<file path="config.mk">
export PLATFORM = asap7
export DESIGN_NAME = store_data_gen
export DESIGN_NICKNAME = d
export VERILOG_FILES = /design/src/rtl/store_gen_pkg.sv /design/src/rtl/store_data_fmt.sv /design/src/rtl/store_data_gen.sv
export SDC_FILE = /design/constraint.sdc
export NUM_CORES = 1
export LEC_CHECK = 0
export BUFFER_PORTS_ARGS = -buffer_cell BUFx4_ASAP7_75t_R
export CAP_MARGIN = 20
export CORE_MARGIN = 1.5
export CORE_UTILIZATION = 54
export CORNER = BC
export CTS_CLUSTER_DIAMETER = 30
export DETAILED_ROUTE_END_ITERATION = 12
export PLACE_DENSITY = 0.8
export SLEW_MARGIN = 20
export SYNTH_ARGS = -nofsm -noshare
export SYNTH_HDL_FRONTEND = slang
export SYNTH_SLANG_ARGS = --single-unit
</file>
<file path="constraint.sdc">
# times in ps, capacitances in fF
create_clock -name i_clk -period 270 [get_ports i_clk]
set_clock_uncertainty 5 [all_clocks]
set_input_delay 0 -clock i_clk [delete_from_list [all_inputs] [get_ports i_clk]]
set_output_delay 0 -clock i_clk [all_outputs]
set_load 1 [all_outputs]
</file>
<file path="src/rtl/store_gen_pkg.sv">
// Purpose: shared encodings, row geometry and helpers for the store data generator.
// Latency: n/a (types, constants and pure functions only).
// Backpressure: n/a.
package store_gen_pkg;

    // Store size encodings carried in typ[1:0]
    localparam logic [1:0] MT_B = 2'b00;
    localparam logic [1:0] MT_H = 2'b01;
    localparam logic [1:0] MT_W = 2'b10;
    localparam logic [1:0] MT_D = 2'b11;

    localparam int ROW_BYTES = 16;
    localparam int ROW_OFF_W = 4;

    typedef enum logic [1:0] {
        EMPTY = 2'd0,
        HOLD  = 2'd1,
        DRAIN = 2'd2
    } state_e;

    // Widen a per-byte enable into a per-bit enable across one row
    function automatic logic [ROW_BYTES*8-1:0] expand_mask(input logic [ROW_BYTES-1:0] m);
        logic [ROW_BYTES*8-1:0] e;
        for (int i = 0; i < ROW_BYTES; i++) begin
            e[8*i +: 8] = {8{m[i]}};
        end
        return e;
    endfunction

endpackage

</file>
<file path="src/rtl/store_data_fmt.sv">
// Purpose: place a right-justified store into its 128-bit row slot and build the byte mask.
// Latency: purely combinational.
// Backpressure: none (no state).
// Ports: i_size (typ[1:0]), i_off (addr[3:0]), i_data (64b store data)
//        -> o_new_data (128b row image), o_new_mask (16b byte enables), o_misaligned.
module store_data_fmt
    import store_gen_pkg::*;
(
    input  logic [1:0]           i_size,
    input  logic [ROW_OFF_W-1:0] i_off,
    input  logic [63:0]          i_data,
    output logic [127:0]         o_new_data,
    output logic [15:0]          o_new_mask,
    output logic                 o_misaligned
);

    logic [7:0]  w_size_bytes;
    logic [63:0] w_data_sz;

    always_comb begin
        w_size_bytes = 8'h01;
        o_misaligned = 1'b0;
        case (i_size)
            MT_B: begin
                w_size_bytes = 8'h01;
                o_misaligned = 1'b0;
            end
            MT_H: begin
                w_size_bytes = 8'h03;
                o_misaligned = i_off[0];
            end
            MT_W: begin
                w_size_bytes = 8'h0F;
                o_misaligned = |i_off[1:0];
            end
            MT_D: begin
                w_size_bytes = 8'hFF;
                o_misaligned = |i_off[2:0];
            end
        endcase

        // Zero the bytes above the store size before shifting into the row
        w_data_sz = '0;
        for (int i = 0; i < 8; i++) begin
            w_data_sz[8*i +: 8] = i_data[8*i +: 8] & {8{w_size_bytes[i]}};
        end

        o_new_mask = {8'h00, w_size_bytes} << i_off;
        o_new_data = {64'h0, w_data_sz} << {i_off, 3'b000};
    end

endmodule

</file>
<file path="src/rtl/store_data_gen.sv">
// Purpose: format stores and combine same-row stores in a one-entry buffer before one masked row write.
// Latency: an isolated store reaches o_wr_valid HOLD_CYCLES+1 cycles after acceptance.
// Backpressure: o_req_ready drops while draining or when a different-row store must wait; o_wr_valid holds until i_wr_ready.
// Ports: i_req_* store request (valid/ready), i_flush forces a drain, o_wr_* masked row write (valid/ready),
//        o_xcpt_ma/o_xcpt_addr one-cycle misaligned-store report, o_idle buffer empty.
module store_data_gen
    import store_gen_pkg::*;
#(
    parameter int ADDR_W      = 40,
    parameter int HOLD_CYCLES = 4
) (
    input  logic              i_clk,
    input  logic              i_reset,
    input  logic              i_req_valid,
    output logic              o_req_ready,
    input  logic [2:0]        i_req_typ,
    input  logic [ADDR_W-1:0] i_req_addr,
    input  logic [63:0]       i_req_data,
    input  logic              i_flush,
    output logic              o_wr_valid,
    input  logic              i_wr_ready,
    output logic [ADDR_W-5:0] o_wr_addr,
    output logic [127:0]      o_wr_data,
    output logic [15:0]       o_wr_mask,
    output logic              o_xcpt_ma,
    output logic [ADDR_W-1:0] o_xcpt_addr,
    output logic              o_idle
);

    localparam int TIMER_W = $clog2(HOLD_CYCLES + 1);
    localparam logic [TIMER_W-1:0] TIMER_LAST = TIMER_W'(HOLD_CYCLES - 1);

    state_e              r_state;
    logic [ADDR_W-5:0]   r_row;
    logic [127:0]        r_data;
    logic [15:0]         r_mask;
    logic [TIMER_W-1:0]  r_timer;
    logic                r_xcpt_ma;
    logic [ADDR_W-1:0]   r_xcpt_addr;

    state_e              w_next_state;
    logic [127:0]        w_new_data;
    logic [15:0]         w_new_mask;
    logic                w_misaligned;
    logic                w_same_row;
    logic                w_req_ready;
    logic                w_load;
    logic                w_merge;
    logic                w_tick;
    logic                w_accept;
    logic                w_unused;

    // The unsigned flag only matters for loads
    assign w_unused = i_req_typ[2];

    store_data_fmt u_fmt (
        .i_size       (i_req_typ[1:0]),
        .i_off        (i_req_addr[ROW_OFF_W-1:0]),
        .i_data       (i_req_data),
        .o_new_data   (w_new_data),
        .o_new_mask   (w_new_mask),
        .o_misaligned (w_misaligned)
    );

    assign w_same_row = (i_req_addr[ADDR_W-1:ROW_OFF_W] == r_row);
    assign w_accept   = i_req_valid && w_req_ready;

    always_comb begin
        w_next_state = r_state;
        w_req_ready  = 1'b0;
        w_load       = 1'b0;
        w_merge      = 1'b0;
        w_tick       = 1'b0;
        case (r_state)
            EMPTY: begin
                w_req_ready = 1'b1;
                if (i_req_valid && !w_misaligned) begin
                    w_load       = 1'b1;
                    w_next_state = HOLD;
                end
            end
            HOLD: begin
                if (i_flush) begin
                    w_next_state = DRAIN;
                end else if (i_req_valid && !w_misaligned && w_same_row) begin
                    // A merge restarts the hold window even if it was about to expire
                    w_req_ready = 1'b1;
                    w_merge     = 1'b1;
                end else if (i_req_valid && !w_misaligned) begin
                    // Different row: stall it, drain, then take it from EMPTY
                    w_next_state = DRAIN;
                end else begin
                    // Idle or misaligned (consumed without touching the entry)
                    w_req_ready = 1'b1;
                    if (r_timer == TIMER_LAST) begin
                        w_next_state = DRAIN;
                    end else begin
                        w_tick = 1'b1;
                    end
                end
            end
            DRAIN: begin
                if (i_wr_ready) begin
                    w_next_state = EMPTY;
                end
            end
            default: begin
                w_next_state = EMPTY;
            end
        endcase
    end

    always_ff @(posedge i_clk) begin
        if (i_reset) begin
            r_state     <= EMPTY;
            r_row       <= '0;
            r_data      <= '0;
            r_mask      <= '0;
            r_timer     <= '0;
            r_xcpt_ma   <= 1'b0;
            r_xcpt_addr <= '0;
        end else begin
            r_state   <= w_next_state;
            r_xcpt_ma <= w_accept && w_misaligned;
            if (w_accept && w_misaligned) begin
                r_xcpt_addr <= i_req_addr;
            end
            if (w_load) begin
                r_row   <= i_req_addr[ADDR_W-1:ROW_OFF_W];
                r_data  <= w_new_data;
                r_mask  <= w_new_mask;
                r_timer <= '0;
            end else if (w_merge) begin
                r_data  <= (r_data & ~expand_mask(w_new_mask)) | w_new_data;
                r_mask  <= r_mask | w_new_mask;
                r_timer <= '0;
            end else if (w_tick) begin
                r_timer <= r_timer + 1'b1;
            end
            if (r_state == DRAIN && i_wr_ready) begin
                r_mask <= '0;
            end
        end
    end

    assign o_req_ready = w_req_ready;
    assign o_wr_valid  = (r_state == DRAIN);
    assign o_wr_addr   = r_row;
    assign o_wr_data   = r_data;
    assign o_wr_mask   = r_mask;
    assign o_xcpt_ma   = r_xcpt_ma;
    assign o_xcpt_addr = r_xcpt_addr;
    assign o_idle      = (r_state == EMPTY);

endmodule

</file>
<file path="asap7_excerpts/config.mk">
# From asap7/config.mk (excerpt)
# A value set with ?= is a default, which the design's own settings replace.
export DONT_USE_CELLS          = *x1p*_ASAP7* *xp*_ASAP7*
export DONT_USE_CELLS          += SDF* ICG*
export MIN_ROUTING_LAYER       ?= M2
export MIN_CLK_ROUTING_LAYER   ?= M4
export MAX_ROUTING_LAYER       ?= M7
</file>
<file path="asap7_excerpts/tech.lef">
# From asap7/lef/asap7_tech_1x_201209.lef (excerpt)
LAYER M2
  TYPE ROUTING ;
  DIRECTION HORIZONTAL ;
  WIDTH 0.018 ;
  PITCH 0.045 0.036 ;
END M2
LAYER M3
  TYPE ROUTING ;
  DIRECTION VERTICAL ;
  PITCH 0.036 ;
  WIDTH 0.018 ;
END M3
LAYER M4
  TYPE ROUTING ;
  DIRECTION HORIZONTAL ;
  PITCH 0.048 ;
  WIDTH 0.024 ;
END M4
LAYER M5
  TYPE ROUTING ;
  DIRECTION VERTICAL ;
  PITCH 0.048 ;
  WIDTH 0.024 ;
END M5
LAYER M6
  TYPE ROUTING ;
  DIRECTION HORIZONTAL ;
  PITCH 0.064 ;
  WIDTH 0.032 ;
END M6
LAYER M7
  TYPE ROUTING ;
  DIRECTION VERTICAL ;
  PITCH 0.064 ;
  WIDTH 0.032 ;
  TYPE ROUTING ;
  DIRECTION VERTICAL ;
END M7
# From asap7/lef/asap7sc7p5t_28_R_1x_220121a.lef (excerpt)
SITE asap7sc7p5t
  CLASS CORE ;
  SIZE 0.054 BY 0.270 ;
END asap7sc7p5t
</file>
<file path="asap7_excerpts/setRC.tcl">
# From asap7/setRC.tcl (excerpt)
# Resistance in kohm and capacitance in fF, per um of wire. Final timing uses extracted values instead.
set_layer_rc -layer M2 -resistance 4.62311E-02 -capacitance 1.84542E-01
set_layer_rc -layer M3 -resistance 3.63251E-02 -capacitance 1.53955E-01
set_layer_rc -layer M4 -resistance 2.03083E-02 -capacitance 1.89434E-01
set_layer_rc -layer M5 -resistance 1.93005E-02 -capacitance 1.71593E-01
set_layer_rc -layer M6 -resistance 1.18619E-02 -capacitance 1.76146E-01
set_layer_rc -layer M7 -resistance 1.25311E-02 -capacitance 1.47030E-01
set_wire_rc -signal -resistance 3.23151E-02 -capacitance 1.73323E-01
set_wire_rc -clock -resistance 5.13971E-02 -capacitance 1.44549E-01
</file>
<file path="asap7_excerpts/cells.lib">
/* Excerpt of the cell library that the flow read, with its values unchanged. It holds, for a
   selection of cell families, the type with the most instances after synthesis. It also covers part
   of the worst setup path after synthesis. Delay tables are given for some arcs of that path.
   Further tables are examples, with their first few index points only. Units and nominal
   conditions, the same in each file, are given once. Everything else is left out. */
/* asap7/lib/NLDM/asap7sc7p5t_AO_RVT_FF_nldm_211120.lib.gz */
library (asap7sc7p5t_AO_RVT_FF_nldm_211120) {
  delay_model : table_lookup;
  capacitive_load_unit (1,ff);
  leakage_power_unit : "1pW";
  time_unit : "1ps";
  voltage_unit : "1V";
  input_threshold_pct_fall : 50;
  input_threshold_pct_rise : 50;
  nom_temperature : 0;
  nom_voltage : 0.77;
  output_threshold_pct_fall : 50;
  output_threshold_pct_rise : 50;
  slew_lower_threshold_pct_fall : 10;
  slew_lower_threshold_pct_rise : 10;
  slew_upper_threshold_pct_fall : 90;
  slew_upper_threshold_pct_rise : 90;
  operating_conditions (PVT_0P77V_0C) {
    process : 1;
    temperature : 0;
    voltage : 0.77;
  }
  cell (AO21x1_ASAP7_75t_R) {
    area : 0.08748;
    leakage_power () {
      value : 82.0151;
    }
    pin (Y) {
      direction : output;
      function : "(A1 * A2) + (B)";
    }
    pin (A1) {
      direction : input;
      capacitance : 0.620008;
    }
    pin (A2) {
      direction : input;
      capacitance : 0.634173;
    }
    pin (B) {
      direction : input;
      capacitance : 0.634463;
    }
  }
}
/* asap7/lib/NLDM/asap7sc7p5t_INVBUF_RVT_FF_nldm_220122.lib.gz */
library (asap7sc7p5t_INVBUF_RVT_FF_nldm_211120) {
  lu_table_template (delay_template_7x7_x1) {
    variable_1 : input_net_transition;
    variable_2 : total_output_net_capacitance;
  }
  cell (BUFx3_ASAP7_75t_R) {
    area : 0.08748;
    pin (Y) {
      direction : output;
      function : "A";
      timing () {
        related_pin : "A";
        timing_sense : positive_unate;
        timing_type : combinational;
        cell_rise (delay_template_7x7_x1) {
          index_1 ("5, 10, 20, 40, 80, 160, 320");
          index_2 ("1.44, 2.88, 5.76, 11.52, 23.04, 46.08, 92.16");
          values ( \
            "11.5991, 13.2707, 16.1685, 21.4832, 31.7658, 52.1587, 92.8633", \
            "13.1278, 14.7776, 17.6644, 22.9715, 33.2555, 53.6453, 94.3518", \
            "15.8255, 17.495, 20.3944, 25.6585, 35.9459, 56.3511, 97.0527", \
            "19.397, 21.1285, 24.0605, 29.4169, 39.6587, 60.0748, 100.767", \
            "24.01, 25.8579, 28.8689, 34.2457, 44.549, 64.9698, 105.804", \
            "29.7434, 31.8028, 35.0564, 40.4207, 50.6544, 71.1613, 111.883", \
            "36.184, 38.5544, 42.1955, 48.0169, 58.3653, 78.6883, 119.356" \
          );
        }
      }
    }
    pin (A) {
      direction : input;
      capacitance : 0.693513;
    }
  }
  cell (INVx1_ASAP7_75t_R) {
    area : 0.04374;
    leakage_power () {
      value : 32.6162;
    }
    pin (Y) {
      direction : output;
      function : "!A";
    }
    pin (A) {
      direction : input;
      capacitance : 0.683716;
    }
  }
}
/* asap7/lib/NLDM/asap7sc7p5t_SIMPLE_RVT_FF_nldm_211120.lib.gz */
library (asap7sc7p5t_SIMPLE_RVT_FF_nldm_250407) {
  lu_table_template (delay_template_7x7) {
    variable_1 : input_net_transition;
    variable_2 : total_output_net_capacitance;
  }
  cell (AND5x1_ASAP7_75t_R) {
    area : 0.11664;
    pin (Y) {
      direction : output;
      function : "(A * B * C * D * E)";
      timing () {
        related_pin : "E";
        timing_sense : positive_unate;
        timing_type : combinational;
        cell_rise (delay_template_7x7) {
          index_1 ("5, 10, 20, 40, 80, 160, 320");
          index_2 ("5.76, 11.52, 23.04, 46.08, 92.16, 184.32, 368.64");
          values ( \
            "43.2578, 59.1709, 89.6439, 150.047, 270.696, 511.982, 994.54", \
            "43.8972, 59.8088, 90.289, 150.695, 271.353, 512.637, 995.199", \
            "44.9093, 60.8201, 91.3055, 151.713, 272.375, 513.65, 996.222", \
            "46.409, 62.3741, 92.8587, 153.265, 273.958, 515.273, 997.767", \
            "48.3382, 64.4848, 95.0437, 155.468, 276.129, 517.412, 999.794", \
            "50.8556, 67.048, 97.7565, 158.387, 279.02, 520.261, 1002.79", \
            "53.7411, 70.4502, 101.435, 162.136, 283.054, 524.286, 1006.66" \
          );
        }
      }
    }
    pin (A) {
      direction : input;
      capacitance : 0.565781;
    }
    pin (B) {
      direction : input;
      capacitance : 0.521039;
    }
    pin (C) {
      direction : input;
      capacitance : 0.519626;
    }
    pin (D) {
      direction : input;
      capacitance : 0.519304;
    }
    pin (E) {
      direction : input;
      capacitance : 0.560405;
    }
  }
}
/* asap7/lib/NLDM/asap7sc7p5t_SEQ_RVT_FF_nldm_220123.lib */
library (asap7sc7p5t_SEQ_RVT_FF_nldm_220123) {
  power_lut_template (passive_power_template_7x1) {
    variable_1 : input_transition_time;
  }
  cell (DFFHQNx1_ASAP7_75t_R) {
    area : 0.2916;
    leakage_power () {
      value : 150.698;
    }
    pin (QN) {
      direction : output;
      function : "IQN";
    }
    pin (CLK) {
      direction : input;
      capacitance : 0.52201;
      internal_power () {
        when : "(!D * !QN)";
        fall_power (passive_power_template_7x1) {
          index_1 ("5, 10, 20");
          values ( \
            "0.729938, 0.724046, 0.718802" \
          );
        }
      }
    }
    pin (D) {
      direction : input;
      capacitance : 0.62135;
    }
    ff (IQN,IQNN) {
      clocked_on : "CLK";
      next_state : "!D";
    }
  }
}
</file>
### The excerpt's cells in the synthesized netlist

Instances and area:

| cell | count | area (µm²) |
|---|---|---|
| INVx1 | 253 | 11.066 |
| DFFHQNx1 | 226 | 65.902 |
| AO21x1 | 131 | 11.460 |
| BUFx3 | 5 | 0.437 |
| AND5x1 | 1 | 0.117 |
| types not in the excerpt (36) | 948 | 105.297 |
| all cells | 1564 | 194.278 |

### Worst setup path after synthesis, arc by arc

Ideal clock, no wire load.

| launch | value |
|---|---|
| path kind | reg2reg |
| clock arrival at the launching flip-flop | 0.0 ps |

Arcs:

| cell | timing arc | edges | input transition (ps) | fanout | output load (fF) | arc delay (ps) |
|---|---|---|---|---|---|---|
| DFFHQNx1 | CLK -> QN | rise -> rise | 0.0 | 3 | 2.78 | 40.6 |
| XOR2x2 | B -> Y | rise -> rise | 25.3 | 1 | 0.56 | 27.9 |
| AND5x1 | E -> Y | rise -> rise | 6.7 | 1 | 0.63 | 29.3 |
| AND4x1 | D -> Y | rise -> rise | 12.0 | 1 | 1.04 | 23.6 |
| AND5x2 | B -> Y | rise -> rise | 12.3 | 10 | 6.26 | 34.6 |
| BUFx3 | A -> Y | rise -> rise | 26.2 | 10 | 8.70 | 24.2 |
| AO31x2 | A2 -> Y | rise -> rise | 20.7 | 1 | 1.09 | 18.1 |
| BUFx4f | A -> Y | rise -> rise | 9.5 | 8 | 10.68 | 19.5 |
| OAI22x1 | A2 -> Y | rise -> fall | 19.0 | 1 | 0.62 | 9.9 |

| at the end point | value |
|---|---|
| arrival time | 227.9 ps |
| required time | 253.5 ps |
| slack | 25.6 ps |

==> out/qor.csv <==
stage,metric,value,unit
global_route,grt_pass1_wl,10000,microns
worst_setup_path,crit_arrival,281,ps
yosys,async_flop_share,0,
run_status,failed_checks,setup timing,
die,core,353,sq um
finish,drive_gt1_frac,0.551,
finish,multi_input_area,106,sq um
worst_setup_path,cp_cell_sequence,XNOR2x2 -> OR4x1 -> OR2x2 -> OR4x2 -> OA211x2 -> INVx2 -> BUFx6f,
die,start_util,0.550,
route,drc,0,
route,drt-total-wl,7230,microns
pwr,p_per_area,12900,nW/um^2
hold_path,holdCritPathClass,in -> reg,
timing,slew_viol_final,0,
route,wl_per_cell,2.90,microns
finish,area.sequential,65.9,sq um
die,fp-row-count,69,
yosys,syn_nets,1676,
route,drt-vias-per-instance,8.00,
run_status,status,finished with violations,
placement,gp_congestion,0.622,
cts,cts.path.max_buffers,3,
die,dieArea,483,sq um
yosys,ys.flop_type,DFFHQNx1,
worst_setup_path,cp.required,265,ps
timing,slew_headroom,0.635,
route,wl_m2,2020,microns
placement,io_buffers,334,
route,wl_m3,3650,microns
timing,final.period_utilization,1.06,
yosys,synth_seq_cells,226,
cts,clkTransAtPathRegs,14,ps
cts,cts_htree_levels,1,
route,dr.pass1.iters,4,
worst_setup_path,critPathMaxFanout,2,
timing,tns,-499,ps
finish,insertedDiodeCount,0,
placement,hpwl,4570,microns
die,boundaryPins,336,
cts,clk_latency,77,ps
timing,rsz0062_at_grt,yes,
timing,hold_viol_final,0,
worst_setup_path,slowest_delay,45,ps
placement,dp_cells,1951,
cts,tritoncts,built,
yosys,synth_cell_type_count,41,
timing,worstMarginPinSlew,117,ps
yosys,syn-instance-count,1564,
die,fp.dieW,22.0,microns
yosys,syn_area,194,sq um
route,ant_nets,0,
route,route.m4.wl,1210,microns
finish,layout.cells.non_filler,2496,
finish,stdcell_area,271,sq um
yosys,avgSynthCellArea,0.124,sq um
timing,setup_viol,94,
finish,area_delta_synth_final,39.7,%
global_route,grt_pass1_vias,17200,
cts,clock_sinks,226,
yosys,yosys_warnings,1,
timing,min_period,286,ps
route,vias,20000,
timing,finalWorstSetupSlack,-16.2,ps
worst_setup_path,crit_path_start_kind,register,
pwr,peakVddDrop,4.48,mV
cts,cts_root_buf,BUFx4,
timing,fmax,3.49,GHz
placement,placement.cell_area,227,sq um
die,die_y,22.0,microns
worst_setup_path,cp_slowest_cell,DFFHQNx1,
pwr,leakagePower,181,nW
placement,dp_slack,10.4,ps
finish,final_nets,2457,
yosys,yosysSeqAreaShare,0.339,
flow_run,maxCapViolCount,0,
worst_setup_path,crit_family,simple AND/OR/NAND/NOR gates,
route,drt_iter0_drc,498,
cts,cts_buffers,26,
finish,num-fill-cells,1495,
worst_setup_path,path_class,reg -> out,
global_route,grt_max_degree,63,
worst_setup_path,worstSetupEndpointType,output port,
global_route,grt_usage,0.164,
worst_setup_path,crit_buf_inv,2,
global_route,grt-ovfl-total,0,
[logic make-up (layout without fill, tap and decap cells)]
logic type,count (synthesis),count (layout),share of synthesized area
simple gates,332,332,0.156
fa+ha+maj,2,2,0.00135
buf+inv,385,1179,0.114
xor+xnor,31,31,0.0265
compound gates,588,588,0.362
flops,226,226,0.339
[cell usage after synthesis, types with 3 or more instances]
master | n | area, sq um
INVx1 | 253 | 11.1
DFFHQNx1 | 226 | 65.9
AO21x1 | 131 | 11.5
OA211x2 | 115 | 13.4
OAI22x1 | 114 | 16.6
BUFx2 | 113 | 8.24
NAND2x1 | 109 | 9.54
AND2x2 | 99 | 8.66
OA21x2 | 73 | 7.45
AO32x1 | 37 | 4.32
OR3x1 | 37 | 3.24
AOI21x1 | 29 | 3.38
NOR2x1 | 27 | 2.36
OA22x2 | 21 | 3.06
XNOR2x2 | 17 | 2.73
OR2x2 | 15 | 1.31
OA222x2 | 14 | 2.45
OAI21x1 | 14 | 1.63
AND3x1 | 13 | 1.14
AOI22x1 | 13 | 1.90
OR4x1 | 13 | 1.33
XNOR2x1 | 12 | 2.10
AO22x1 | 10 | 1.31
NOR3x1 | 10 | 1.60
AO31x2 | 7 | 1.63
BUFx4f | 7 | 0.816
BUFx12f | 5 | 1.31
BUFx3 | 5 | 0.437
AND4x1 | 4 | 0.408
AO221x1 | 3 | 0.437
AOI221x1 | 3 | 0.612
[layout make-up]
class | instances | area share
tap | 138 | 0.0148
clock buffer | 41 | 0.0235
sequential | 226 | 0.243
timing repair buffer | 885 | 0.286
inverter | 253 | 0.0409
multi-input combinational | 953 | 0.391
[power by group]
part           total, W  internal (W)  leakage (nW)  switching (W)
clock network   0.00106      0.000593          5.43       0.000465
registers       0.00139       0.00135          37.0      0.0000470
logic           0.00105      0.000548           139       0.000502
[placed cells by master (no fill, tap or decap), types with 37 or more instances in the layout]
| cell | n |
|---|---|
| AO21x1 | 130 |
| AND2x2 | 99 |
| DFFHQNx1 | 226 |
| INVx1 | 251 |
| AO32x1 | 37 |
| BUFx4 | 336 |
| OA21x2 | 73 |
| OR3x1 | 37 |
| BUFx3 | 55 |
| NAND2x1 | 109 |
| OA211x2 | 115 |
| OAI22x1 | 114 |
| BUFx2 | 473 |
[registers in the layout (all words and copies together), names as in the netlist]
name / count
o_wr_addr: 36
o_wr_data: 128
o_wr_mask: 16
o_xcpt_addr: 40
o_xcpt_ma: 1
r_state: 2
r_timer: 3
[repair_timing]
| action | CTS | global route |
|---|---|---|
| hold buffers | 400 | 77 |
| pin swaps | 5 | 34 |
| cloned | 0 | 5 |
| setup buffers | 2 | 26 |
| endpoints found under the hold margin | 226 | 82 |
| resized for setup | 4 | 23 |
| endpoints found under the setup margin | 1 | 34 |
[stage by stage]
stage / util / power, W / hold slack (ps)
finish: 0.769 / 0.00350 / 2.84
global route: 0.769 / 0.00355 / 0.685
CTS: 0.743 / 0.00340 / -32.9
detailed placement: 0.642 / 0.00225 / 12.5
global placement: 0.642 / 0.00225 / 11.9
floorplan: - / 0.00201 / 0.721
[worst register-to-register path: stages, from the launching register on]
cell	delay, ps
DFFHQNx1	44
XNOR2x1	24
OR4x1	30
OR5x1	34
OR5x1	37
BUFx3	19
AO211x2	24
BUFx6f	22
OAI22x1	28
[worst paths after layout]
| path | from | end | slack (ps) | depth (start not counted) |
|---|---|---|---|---|
| worst min register to register | o_wr_data[115]$_SDFFE_PP0P_ | o_wr_data[115]$_SDFFE_PP0P_ | 31 | 1 |
| worst max register to register | o_wr_addr[18]$_SDFFE_PP0P_ | o_wr_data[51]$_SDFFE_PP0P_ | -13 | 8 |
| worst max-delay path | o_wr_addr[14]$_SDFFE_PP0P_ | o_req_ready | -16 | 7 |
| worst min-delay path | i_req_data[15] | o_wr_data[15]$_SDFFE_PP0P_ | 3 | 7 |
[routing by layer]
metal  up-vias  share of wire  global-route usage
M1        6970              -                   -
M2       10400           0.28               0.323
M3        2229           0.50               0.350
M4         356           0.17              0.0729
M5           6          0.047              0.0494
M6           0        0.00014                   0
M7           -              0                   0
No activity file was read; power rests on OpenSTA's default activity.
